===== src/rtl/uart_pkg.sv =====
// Shared UART definitions: frame FSM states and default frame geometry.
// uart_rx uses them today and uart_tx will reuse them.
package uart_pkg;

  localparam int DEFAULT_DATA_BITS  = 8;
  localparam int DEFAULT_OVERSAMPLE = 16;

  typedef enum logic [1:0] {
    IDLE,
    START,
    DATA,
    STOP
  } uart_state_e;

endpackage


===== src/rtl/uart_rx_if.sv =====
// Output handshake of the UART receiver.
// The receiver is the master (it drives the byte); the consumer is the slave.
interface uart_rx_if
  import uart_pkg::*;
#(
  parameter int DATA_BITS = DEFAULT_DATA_BITS
);

  logic [DATA_BITS-1:0] rx_data;
  logic                 rx_valid;
  logic                 rx_ready;
  logic                 frame_err;
  logic                 overrun;

  modport master (
    output rx_data, rx_valid, frame_err, overrun,
    input  rx_ready
  );

  modport slave (
    input  rx_data, rx_valid, frame_err, overrun,
    output rx_ready
  );

endinterface


===== src/rtl/sync_2ff.sv =====
// Two-flop synchronizer for a single asynchronous input into the clk domain.
// RESET_VAL sets the value both flops hold while in reset.
module sync_2ff #(
  parameter logic RESET_VAL = 1'b0
) (
  input  logic clk,
  input  logic rst,
  input  logic d,
  output logic q
);

  logic meta;

  // NOTE: non-blocking assignments make the two flops a real two-stage chain.
  always_ff @(posedge clk or posedge rst) begin
    if (rst) begin
      meta <= RESET_VAL;
      q    <= RESET_VAL;
    end else begin
      meta <= d;
      q    <= meta;
    end
  end

endmodule


===== src/rtl/uart_rx.sv =====
// Oversampling UART receiver: start/data/stop framing timed by ticks derived
// from RXclk, with a one-entry output register and valid/ready handshake.
module uart_rx
  import uart_pkg::*;
#(
  parameter int DATA_BITS  = DEFAULT_DATA_BITS,
  parameter int OVERSAMPLE = DEFAULT_OVERSAMPLE
) (
  input  logic      clk,
  input  logic      rst,
  input  logic      RXclk,
  input  logic      rx,
  uart_rx_if.master out
);

  localparam int CNT_W = $clog2(OVERSAMPLE);
  localparam int BIT_W = $clog2(DATA_BITS);
  localparam logic [CNT_W-1:0] HALF_LAST = CNT_W'(OVERSAMPLE / 2 - 1);
  localparam logic [CNT_W-1:0] FULL_LAST = CNT_W'(OVERSAMPLE - 1);
  localparam logic [BIT_W-1:0] BIT_LAST  = BIT_W'(DATA_BITS - 1);

  logic                 rx_s, rxclk_s;
  logic                 rx_prev, rxclk_prev;
  logic [1:0]           settle;
  logic                 settle_done, tick, rx_fall;
  uart_state_e          state;
  logic [CNT_W-1:0]     tick_cnt;
  logic [BIT_W-1:0]     bit_idx;
  logic [DATA_BITS-1:0] shreg;

  sync_2ff #(.RESET_VAL(1'b1)) u_sync_rx    (.clk(clk), .rst(rst), .d(rx),    .q(rx_s));
  sync_2ff #(.RESET_VAL(1'b0)) u_sync_rxclk (.clk(clk), .rst(rst), .d(RXclk), .q(rxclk_s));

  // The rx synchronizer resets to idle-high, so a line already low at reset
  // exit would look like a falling edge; ignore edges until the chain has flushed.
  assign settle_done = (settle == 2'd3);
  assign tick        = rxclk_s & ~rxclk_prev;
  assign rx_fall     = settle_done & rx_prev & ~rx_s;

  always_ff @(posedge clk or posedge rst) begin
    if (rst) begin
      rx_prev    <= 1'b1;
      rxclk_prev <= 1'b0;
      settle     <= 2'd0;
    end else begin
      rx_prev    <= rx_s;
      rxclk_prev <= rxclk_s;
      if (!settle_done) settle <= settle + 2'd1;
    end
  end

  always_ff @(posedge clk or posedge rst) begin
    if (rst) begin
      state         <= IDLE;
      tick_cnt      <= '0;
      bit_idx       <= '0;
      shreg         <= '0;
      out.rx_data   <= '0;
      out.rx_valid  <= 1'b0;
      out.frame_err <= 1'b0;
      out.overrun   <= 1'b0;
    end else begin
      out.frame_err <= 1'b0;
      out.overrun   <= 1'b0;
      // A completing good frame later in this block overrides this clear.
      if (out.rx_valid && out.rx_ready) out.rx_valid <= 1'b0;

      case (state)
        IDLE: begin
          if (rx_fall) begin
            tick_cnt <= '0;
            state    <= START;
          end
        end
        START: begin
          if (tick) begin
            if (tick_cnt == HALF_LAST) begin
              tick_cnt <= '0;
              bit_idx  <= '0;
              state    <= rx_s ? IDLE : DATA;
            end else begin
              tick_cnt <= tick_cnt + CNT_W'(1);
            end
          end
        end
        DATA: begin
          if (tick) begin
            if (tick_cnt == FULL_LAST) begin
              tick_cnt <= '0;
              shreg    <= {rx_s, shreg[DATA_BITS-1:1]};
              if (bit_idx == BIT_LAST) state <= STOP;
              else                     bit_idx <= bit_idx + BIT_W'(1);
            end else begin
              tick_cnt <= tick_cnt + CNT_W'(1);
            end
          end
        end
        STOP: begin
          if (tick) begin
            if (tick_cnt == FULL_LAST) begin
              tick_cnt <= '0;
              state    <= IDLE;
              if (!rx_s) begin
                out.frame_err <= 1'b1;
              end else if (!out.rx_valid || out.rx_ready) begin
                out.rx_data  <= shreg;
                out.rx_valid <= 1'b1;
              end else begin
                out.overrun <= 1'b1;
              end
            end else begin
              tick_cnt <= tick_cnt + CNT_W'(1);
            end
          end
        end
        default: state <= IDLE;
      endcase
    end
  end

endmodule


===== src/flat_wrapper.sv =====
// flat-port wrapper written by rule: the top's interface ports become plain ports
module uart_rx_flat import uart_pkg::*;
#(
  parameter int DATA_BITS  = DEFAULT_DATA_BITS,
  parameter int OVERSAMPLE = DEFAULT_OVERSAMPLE
)
  (clk, rst, RXclk, rx, out_rx_data, out_rx_valid, out_frame_err, out_overrun, out_rx_ready);
  uart_rx_if #(.DATA_BITS(DATA_BITS)) out_i ();
  input  logic clk;
  input  logic rst;
  input  logic RXclk;
  input  logic rx;
  output wire logic [$bits(out_i.rx_data)-1:0] out_rx_data;
  output wire logic [$bits(out_i.rx_valid)-1:0] out_rx_valid;
  output wire logic [$bits(out_i.frame_err)-1:0] out_frame_err;
  output wire logic [$bits(out_i.overrun)-1:0] out_overrun;
  input wire logic [$bits(out_i.rx_ready)-1:0] out_rx_ready;
  assign out_rx_data = out_i.rx_data;
  assign out_rx_valid = out_i.rx_valid;
  assign out_frame_err = out_i.frame_err;
  assign out_overrun = out_i.overrun;
  assign out_i.rx_ready = out_rx_ready;
  uart_rx #(.DATA_BITS(DATA_BITS), .OVERSAMPLE(OVERSAMPLE)) u_core (.clk(clk), .rst(rst), .RXclk(RXclk), .rx(rx), .out(out_i));
endmodule

===== config.mk =====
export PLATFORM = ihp-sg13g2
export DESIGN_NAME = uart_rx_flat
export DESIGN_NICKNAME = d
export VERILOG_FILES = /design/src/rtl/uart_pkg.sv /design/src/rtl/uart_rx_if.sv /design/src/rtl/sync_2ff.sv /design/src/rtl/uart_rx.sv /design/src/flat_wrapper.sv
export SDC_FILE = /design/constraint.sdc
export NUM_CORES = 1
export LEC_CHECK = 0
export BUFFER_PORTS_ARGS = -buffer_cell sg13g2_buf_2
export CAP_MARGIN = 0
export CORE_UTILIZATION = 51
export CTS_CLUSTER_SIZE = 6
export DETAILED_ROUTE_END_ITERATION = 16
export MAX_ROUTING_LAYER = Metal4
export PLACE_DENSITY = 0.76
export SLEW_MARGIN = 20
export SYNTH_ARGS = -nofsm -noshare
export SYNTH_HDL_FRONTEND = slang
export SYNTH_HIERARCHICAL = 1
export SYNTH_SLANG_ARGS = --single-unit

===== constraint.sdc =====
create_clock -name clk -period 1.06 [get_ports clk]
set_input_delay 0.053 -clock clk [delete_from_list [all_inputs] [get_ports clk]]
set_output_delay 0.053 -clock clk [all_outputs]
set_load 0.05 [all_outputs]

== Word-level counts from Yosys, hierarchy flattened ==
Cells that the tools add are included.
Cells by class
  reduce and logical (&&, ||, !) cells: 11
  equal/unequal tests: 17
  bitwise operators: 5
  muxes and demuxes: 37
  add/subtract/negate cells: 3
Operator list (number)
  $mux W4: 5
  $mux W2: 9
  $ne A2 B1 Y1 const B: 9
  $mux W1: 15
  $mux W3: 5
  $pmux W4 S3: 1
  $pmux W2 S4: 1
  $reduce_and A8 Y1: 1
  $eq A2 B2 Y1 const B: 3
  $pmux W3 S2: 1
  $reduce_and A3 Y1: 2
  $reduce_and A6 Y1: 1
  $reduce_and A5 Y1: 1
  $add A4 B1 Y4 const B: 1
  $eq A4 B3 Y1 const B: 1
  $eq A4 B4 Y1 const B: 1
  $add A3 B1 Y3 const B: 1
  $and A1 B1 Y1: 3
  $eq A3 B3 Y1 const B: 1
  $add A2 B1 Y2 const B: 1
  $eq A2 B1 Y1 const B: 1
  $logic_not A2 Y1: 1
  $ne A2 B2 Y1 const B: 1
  $not A1 Y1: 2
  other kinds (5): 5
Word-level totals
  bits of input ports: 5
  register bits after elaboration: 36

== Longest topological paths before layout ==
Gate-level depths: netlist of the first run.
  word-level depth: 7
  gate-level depth with buffers: 6
  depth with buffers taken out: 6

== Modules after synthesis ==
The synthesis of the first run kept the hierarchy.
Modules (own cells, without submodules)
  uart_rx: times used 1, sequential area each 1567.6 µm², cells an instance 112, area each 2489.3 µm²
  sync_2ff (u_core.u_sync_rx): times used 1, sequential area each 98.0 µm², cells an instance 5, area each 119.8 µm²
  sync_2ff (u_core.u_sync_rxclk): times used 1, sequential area each 98.0 µm², cells an instance 3, area each 105.2 µm²

== Worst setup path before layout of the first run ==
Ideal clock, no wire load.
  path type: register to register
  start: register u_core.tick_cnt[0]
  end: register, netlist name u_core/out.rx_data[0]
  slack: -0.076 ns
  buffers on the path: 1
  stages on the path, launching flop included: 7
  arrival: 1.013 ns
  clock period less this slack: 1.136 ns
  cell sequence: dfrbpq_1 -> nand3_1 -> nor2_2 -> and4_1 -> and3_1 -> buf_8 -> mux2_1
On the way
  longest elaborated chain between the ends: 2
Ends and longest elaborated chain
  start: declaration: RTL line uart_rx.sv:27  | logic [CNT_W-1:0] tick_cnt;
  start signal: assignment: RTL line uart_rx.sv:82  | tick_cnt <= tick_cnt + CNT_W'(1);
  start signal: assignment: RTL line uart_rx.sv:94  | tick_cnt <= tick_cnt + CNT_W'(1);
  start signal: assignment: RTL line uart_rx.sv:112  | tick_cnt <= tick_cnt + CNT_W'(1);
  $eq A4 B4 Y1: RTL line uart_rx.sv:100  | if (tick_cnt == FULL_LAST) begin
  $reduce_and A5 Y1 (no line)
Every way passes these cells.
A chain may end at the register's enable or synchronous reset.

== Worst setup path after layout of the first run ==
  start: register u_core.tick_cnt[1]
  end: register, netlist name u_core/out.rx_data[5]
On the way
  longest elaborated chain between the ends: 2
Ends and longest elaborated chain (RTL line)
  $eq A4 B4 Y1: uart_rx.sv:100
  $reduce_and A5 Y1 (no line)
Every way passes these cells.

==> results.toml, run 1 <==
[outcome]
status = "finished clean"

[synth]
synth.most_common_cell = "dfrbpq_1"
synth.area.top_cells = "dfrbpq_1, mux2_1, nand3_1, nor2_1, nand2_1"
avgSynthCellArea_um2 = 22.6
ys.warnings.count = 6
syn_inst = 120
synth-seq-cells = 36
synthesis.area_um2 = 2710
synth_top_cell_area_share_pct = 65.0
synthTopCellsByCount = "dfrbpq_1, mux2_1, nor2_1"
synth_nets = 125
ys_types = 26
synth.yosys.seq_area_share_pct = 65.0
synth-main-ff-cell = "dfrbpq_1"
yosys.area.top_type = "dfrbpq_1"

[clock_network]
clockBufferDepth = 2
cts_tree = "done"
numCtsBuffers = 9
clock_latency_ns = 0.22
root_buffer = "buf_4"
cts_sinks = 36
clk_pin_slew_worst_paths_ns = 0.05
cts_htree_levels = 3

[grt]
grt_max_degree = 9
grt_pass1_vias = 1049
antenna_found_initial = 0
gr-total-overflow = 0
track_usage_pct = 7.37
grt_pass1_wl_mm = 6.42

[floorplanning]
core_area_um2 = 4930
n_tap_cell = 0
rows = 18
initial_utilization_pct = 55.0
die_w_um = 108
die_h_um = 108
io-pin-count = 16
die_area_um2 = 11700

[route]
wl_per_cell_um = 23.5
dr.pass1.iters = 4
route.antenna.remaining_nets = 0
drt_drc_violations_left = 0
via_count = 1015
dr.first_iter.drc_count = 45
vias_per_cell = 5.94
drt-total-wl_mm = 4.01

[power]
p_leak_nw = 128
vdd_drop_max_uv = 4920
power.density_nw_per_um2 = 889

[finish]
area_delta_synth_final_pct = 18.9
fin_util_pct = 65.4
fin_cells = 171
nets = 171
diodes = 0
post_route_cells_drive_above_1_share_pct = 25.1
num-fill-cells = 228

[placed_design]
gp_congestion = 0.621
port_buffers = 15
dp_cells = 149
pre_cts_ws_ns = -0.0411
hpwl_mm = 2.89

[job]
cap_violations = 0

[critical_path]
critical_path_class = "reg2reg"
r2r_setup_slack_ns = 0.01
critical_path_required_ns = 1.16
cp-end-kind = "register"
crit_fanout = 8
cp-start-kind = "register"
cp.arrival_ns = 1.15

[sta]
drv_slew = 0
max_freq_mhz = 956
period_share_pct = 98.6
whs_ns = 0.0585
drv_fanout = 0
clock_skew_ns = 0.00780
tns_ns = 0
finalHoldViolCount = 0
relSlewSlack_pct = 92.7
finalCriticalPeriod_ns = 1.05
finalSetupViolCount = 0
rsz0062_at_grt = "true"
worst_slack_ns = 0.0144
worst_pin_slew_ns = 0.184

[min_path]
min_path_type = "in2async"
cells by family (layout without fill, tap and decap cells):
group / after synthesis / after routing / share of synthesized area (%)
simple gates: 44 / 44 / 14.8
xor+xnor: 1 / 1 / 0.535
mux: 19 / 19 / 12.7
compound gates: 8 / 8 / 2.87
flops: 36 / 36 / 65.0
buf+inv: 12 / 63 / 4.14
cells in the final DEF, fill, tap and decap left out, types with 4 or more instances in the layout:
cell and n:
dfrbpq_1 32, mux2_1 19, buf_1 18, buf_2 18, buf_4 10, inv_1 9, nor2_1 7, nand2_1 7
nand3_1 7, nand2b_1 5, o21ai_1 5, dfrbpq_2 4, inv_2 4
per-stage QoR:
| step | area (um2) | total power [mW] |
|---|---|---|
| after floorplan | 2720 | 2.11 |
| final | 3230 | 2.87 |
| after global routing | 3230 | 2.97 |
| after global placement | 2970 | 2.17 |
| after detailed placement | 2970 | 2.18 |
| after CTS | 3180 | 2.86 |
flip-flops by register name, summed over array words and instances (netlist names):
name	flops
u_core/u_sync_rx/q	1
u_core/tick_cnt	4
u_core/out.overrun	1
u_core/rx_prev	1
u_core/u_sync_rx/meta	1
u_core/out.rx_data	8
u_core/settle	2
u_core/shreg	8
u_core/rxclk_prev	1
u_core/out.rx_valid	1
u_core/out.frame_err	1
u_core/u_sync_rxclk/meta	1
u_core/bit_idx	3
u_core/u_sync_rxclk/q	1
u_core/state	2
power breakdown:
group / switching (mW) / internal, mW
Clock: 0.324 / 0.354
Combinational: 0.124 / 0.105
Sequential: 0.0328 / 1.93
Total: 0.481 / 2.39
layout make-up:
class                           instances  area [um2]  share of cell area, %
Clock buffer                           12         152                   4.72
Sequential cell                        36        1770                   54.9
Multi-Input combinational cell         72         858                   26.6
Clock inverter                          4        21.8                  0.675
Timing Repair Buffer                   38         367                   11.4
Inverter                                9        56.2                   1.74
critical path, cell delays in order, from the launching register on:
cell	delay [ns]
dfrbpq_2	0.19
nand3_1	0.11
nor2_2	0.07
and4_1	0.18
and3_1	0.14
buf_8	0.10
mux2_1	0.16
what timing repair did:
action                                  CTS  global route
setup buffers                             0             4
resized for setup                         1             3
hold buffers                              2             0
pin swaps                                 1             3
endpoints found under the hold margin     2             0
endpoints found under the setup margin    6            14
final timing paths:
path / from / end / cells after the start
worst min register to register: u_core/u_sync_rxclk/meta / u_core/u_sync_rxclk/q / 0
worst min-delay path: rst / u_core/u_sync_rx/q / 2
worst max register to register: u_core/tick_cnt[1] / u_core/out.rx_data[5] / 6
min in group clk: out_rx_ready / u_core/out.overrun / 3
worst max-delay path: u_core/tick_cnt[1] / u_core/out.rx_data[5] / 6
max in group asynchronous: rst / u_core/tick_cnt[0] / 3
layer usage:
layer   wire length, um  share of wire, %  up-vias  track usage, %
Metal1                -                 -      534               -
Metal2             2370                59      458            14.0
Metal3             1580                39       23            7.95
Metal4               67               1.7        0               0
Metal5                0                 0        -               -
Power figures use the tool's default switching activity.
==> run 2, diff against run 1 <==
--- a/config.mk
+++ b/config.mk
@@ -6,7 +6,7 @@
 export NUM_CORES = 1
 export LEC_CHECK = 0
 export BUFFER_PORTS_ARGS = -buffer_cell sg13g2_buf_2
-export CAP_MARGIN = 0
+export CAP_MARGIN = 20
 export CORE_UTILIZATION = 51
 export CTS_CLUSTER_SIZE = 6
 export DETAILED_ROUTE_END_ITERATION = 16
==> constraint.sdc (replaced) <==
create_clock -name clk -period 1.06 [get_ports clk]
set_input_delay 0.106 -clock clk [delete_from_list [all_inputs] [get_ports clk]]
set_output_delay 0.106 -clock clk [all_outputs]
set_load 0.05 [all_outputs]
==> run 2 against run 1 <==
The flow now finishes with violations (negative setup slack). Clock-buffer cell count did not move. Combinational power increased by 6%. Global-route usage rose by 0.090 points. Critical path depth unchanged. Sequential cell count unchanged. Highest routed layer unchanged. Via count fell by 1.3%. Non-clock buffer count grew 1. First-iteration DRC count grew 13%. Final cell count rose by 0.58%. Clock skew decreased by 0.0021 ns. Total power up 0.19%.
==> results.toml, run 2 (synthesis gave the netlist of run 1 again) <==
[sta]
clock_skew_ns = 0.00566
drv_slew = 0
max_freq_mhz = 923
finalHoldViolCount = 0
worst_pin_slew_ns = 0.283
finalCriticalPeriod_ns = 1.08
finalSetupViolCount = 8
period_share_pct = 102
worst_slack_ns = -0.0229
tns_ns = -0.0603
drv_fanout = 0
relSlewSlack_pct = 88.7
rsz0062_at_grt = "true"
whs_ns = 0.102

[power]
power.density_nw_per_um2 = 873
p_leak_nw = 124
vdd_drop_max_uv = 5680
report.power.total_mw = 2.87

[placed_design]
dp_cells = 149
hpwl_mm = 2.89
gp_congestion = 0.620
port_buffers = 15

[finish]
fin_cells = 172
area_delta_synth_final_pct = 21.3
post_route_cells_drive_above_1_share_pct = 25.6
num-fill-cells = 232
largestRegisters = "u_core/out.rx_data (8), u_core/shreg (8), u_core/tick_cnt (4)"
nets = 172
diodes = 0
final_cell_mix = "dfrbpq_1, buf_1, mux2_1"
layout_commonest_cell = "dfrbpq_1"

[outcome]
violations = "negative setup slack"
status = "finished, violations left"

[critical_path]
cp.arrival_ns = 1.18
endpoint = "u_core/out.rx_data[3]"
r2r_setup_slack_ns = -0.02
r2r-end = "u_core/out.rx_data[3]"
critical_path_class = "reg2reg"
worst_r2r_path_depth = 6
worstReg2RegStart = "u_core/tick_cnt[1]"
cp-start-kind = "register"
crit_start = "u_core/tick_cnt[1]"
crit_fanout = 8
cp-end-kind = "register"
critical_path_required_ns = 1.16

[route]
vias_per_cell = 5.83
route.antenna.remaining_nets = 0
dr.pass1.iters = 4
drt-total-wl_mm = 4.06
drt_drc_violations_left = 0
via_count = 1002
wl_per_cell_um = 23.6
dr.first_iter.drc_count = 51

[floorplanning]
die_w_um = 108
rows = 18
initial_utilization_pct = 55.0
core_area_um2 = 4930
n_tap_cell = 0
die_area_um2 = 11700
io-pin-count = 16
die_h_um = 108

[grt]
antenna_found_initial = 0
grt_max_degree = 9
grt_pass1_vias = 1040
grt_pass1_wl_mm = 6.48
track_usage_pct = 7.46
gr-total-overflow = 0

[clock_network]
cts_sinks = 36
cts_tree = "done"
numCtsBuffers = 9
clk_pin_slew_worst_paths_ns = 0.04
cts_htree_levels = 3
root_buffer = "buf_4"
clock_latency_ns = 0.22
clockBufferDepth = 2

[job]
cap_violations = 0

[min_path]
min_path_type = "in2async"
## run 2: power breakdown
| part | total [mW] | switching (mW) | internal, mW |
|---|---|---|---|
| clock | 0.662 | 0.308 | 0.354 |
| sequential | 1.97 | 0.0408 | 1.93 |
| combinational | 0.243 | 0.127 | 0.116 |
## run 2: area by class of cell
cell class	count	area, um2	share of cell area, %
Timing Repair Buffer	39	426	13.0
Clock buffer	12	152	4.63
Sequential cell	36	1770	53.7
Multi-Input combinational cell	72	865	26.3
Inverter	9	56.2	1.71
Clock inverter	4	21.8	0.662
## run 2: worst min path at each step
stage | from | endpoint | slack [ns]
global placement | u_core/u_sync_rx/meta | u_core/u_sync_rx/q | 0.19
finish | rst | u_core/u_sync_rxclk/q | 0.10
floorplan | RXclk | u_core/u_sync_rxclk/meta | 0.14
CTS | rst | u_core/u_sync_rx/meta | 0.1
detailed placement | u_core/u_sync_rx/meta | u_core/u_sync_rx/q | 0.19
global route | rst | u_core/u_sync_rxclk/q | 0.08
## run 2: metal layers
layer,wire length [um],vias to the layer above,part of all wire (%),GRT usage (%)
Metal5,0,-,0,-
Metal3,1580,16,39,8.11
Metal4,72,0,1.8,0
Metal1,-,544,-,-
Metal2,2410,442,59,14.1
## run 2: timing repair
action | in CTS | in global routing
hold buffers | 2 | 0
setup endpoints to repair | 9 | 15
pin swaps | 2 | 2
gates resized for setup | 1 | 4
hold endpoints to repair | 2 | 0
setup buffers | 1 | 4
## run 2: metrics by stage
stage	cell area, um2	setup slack (ns)	utilization [%]
5_1_grt	3290	-0.0665	66.7
3_5_place_dp	3020	-0.0361	61.3
3_3_place_gp	3020	0.0251	61.3
6_report	3290	-0.0229	66.7
4_1_cts	3240	0.00271	65.7
2_1_floorplan	2720	-0.0334	-
## run 2: critical path: stages, from the launching register on
cell      delay, ns
dfrbpq_2       0.19
nand3_1        0.12
nor2_2         0.08
and4_1         0.17
and3_1         0.14
buf_8          0.09
mux2_1         0.16
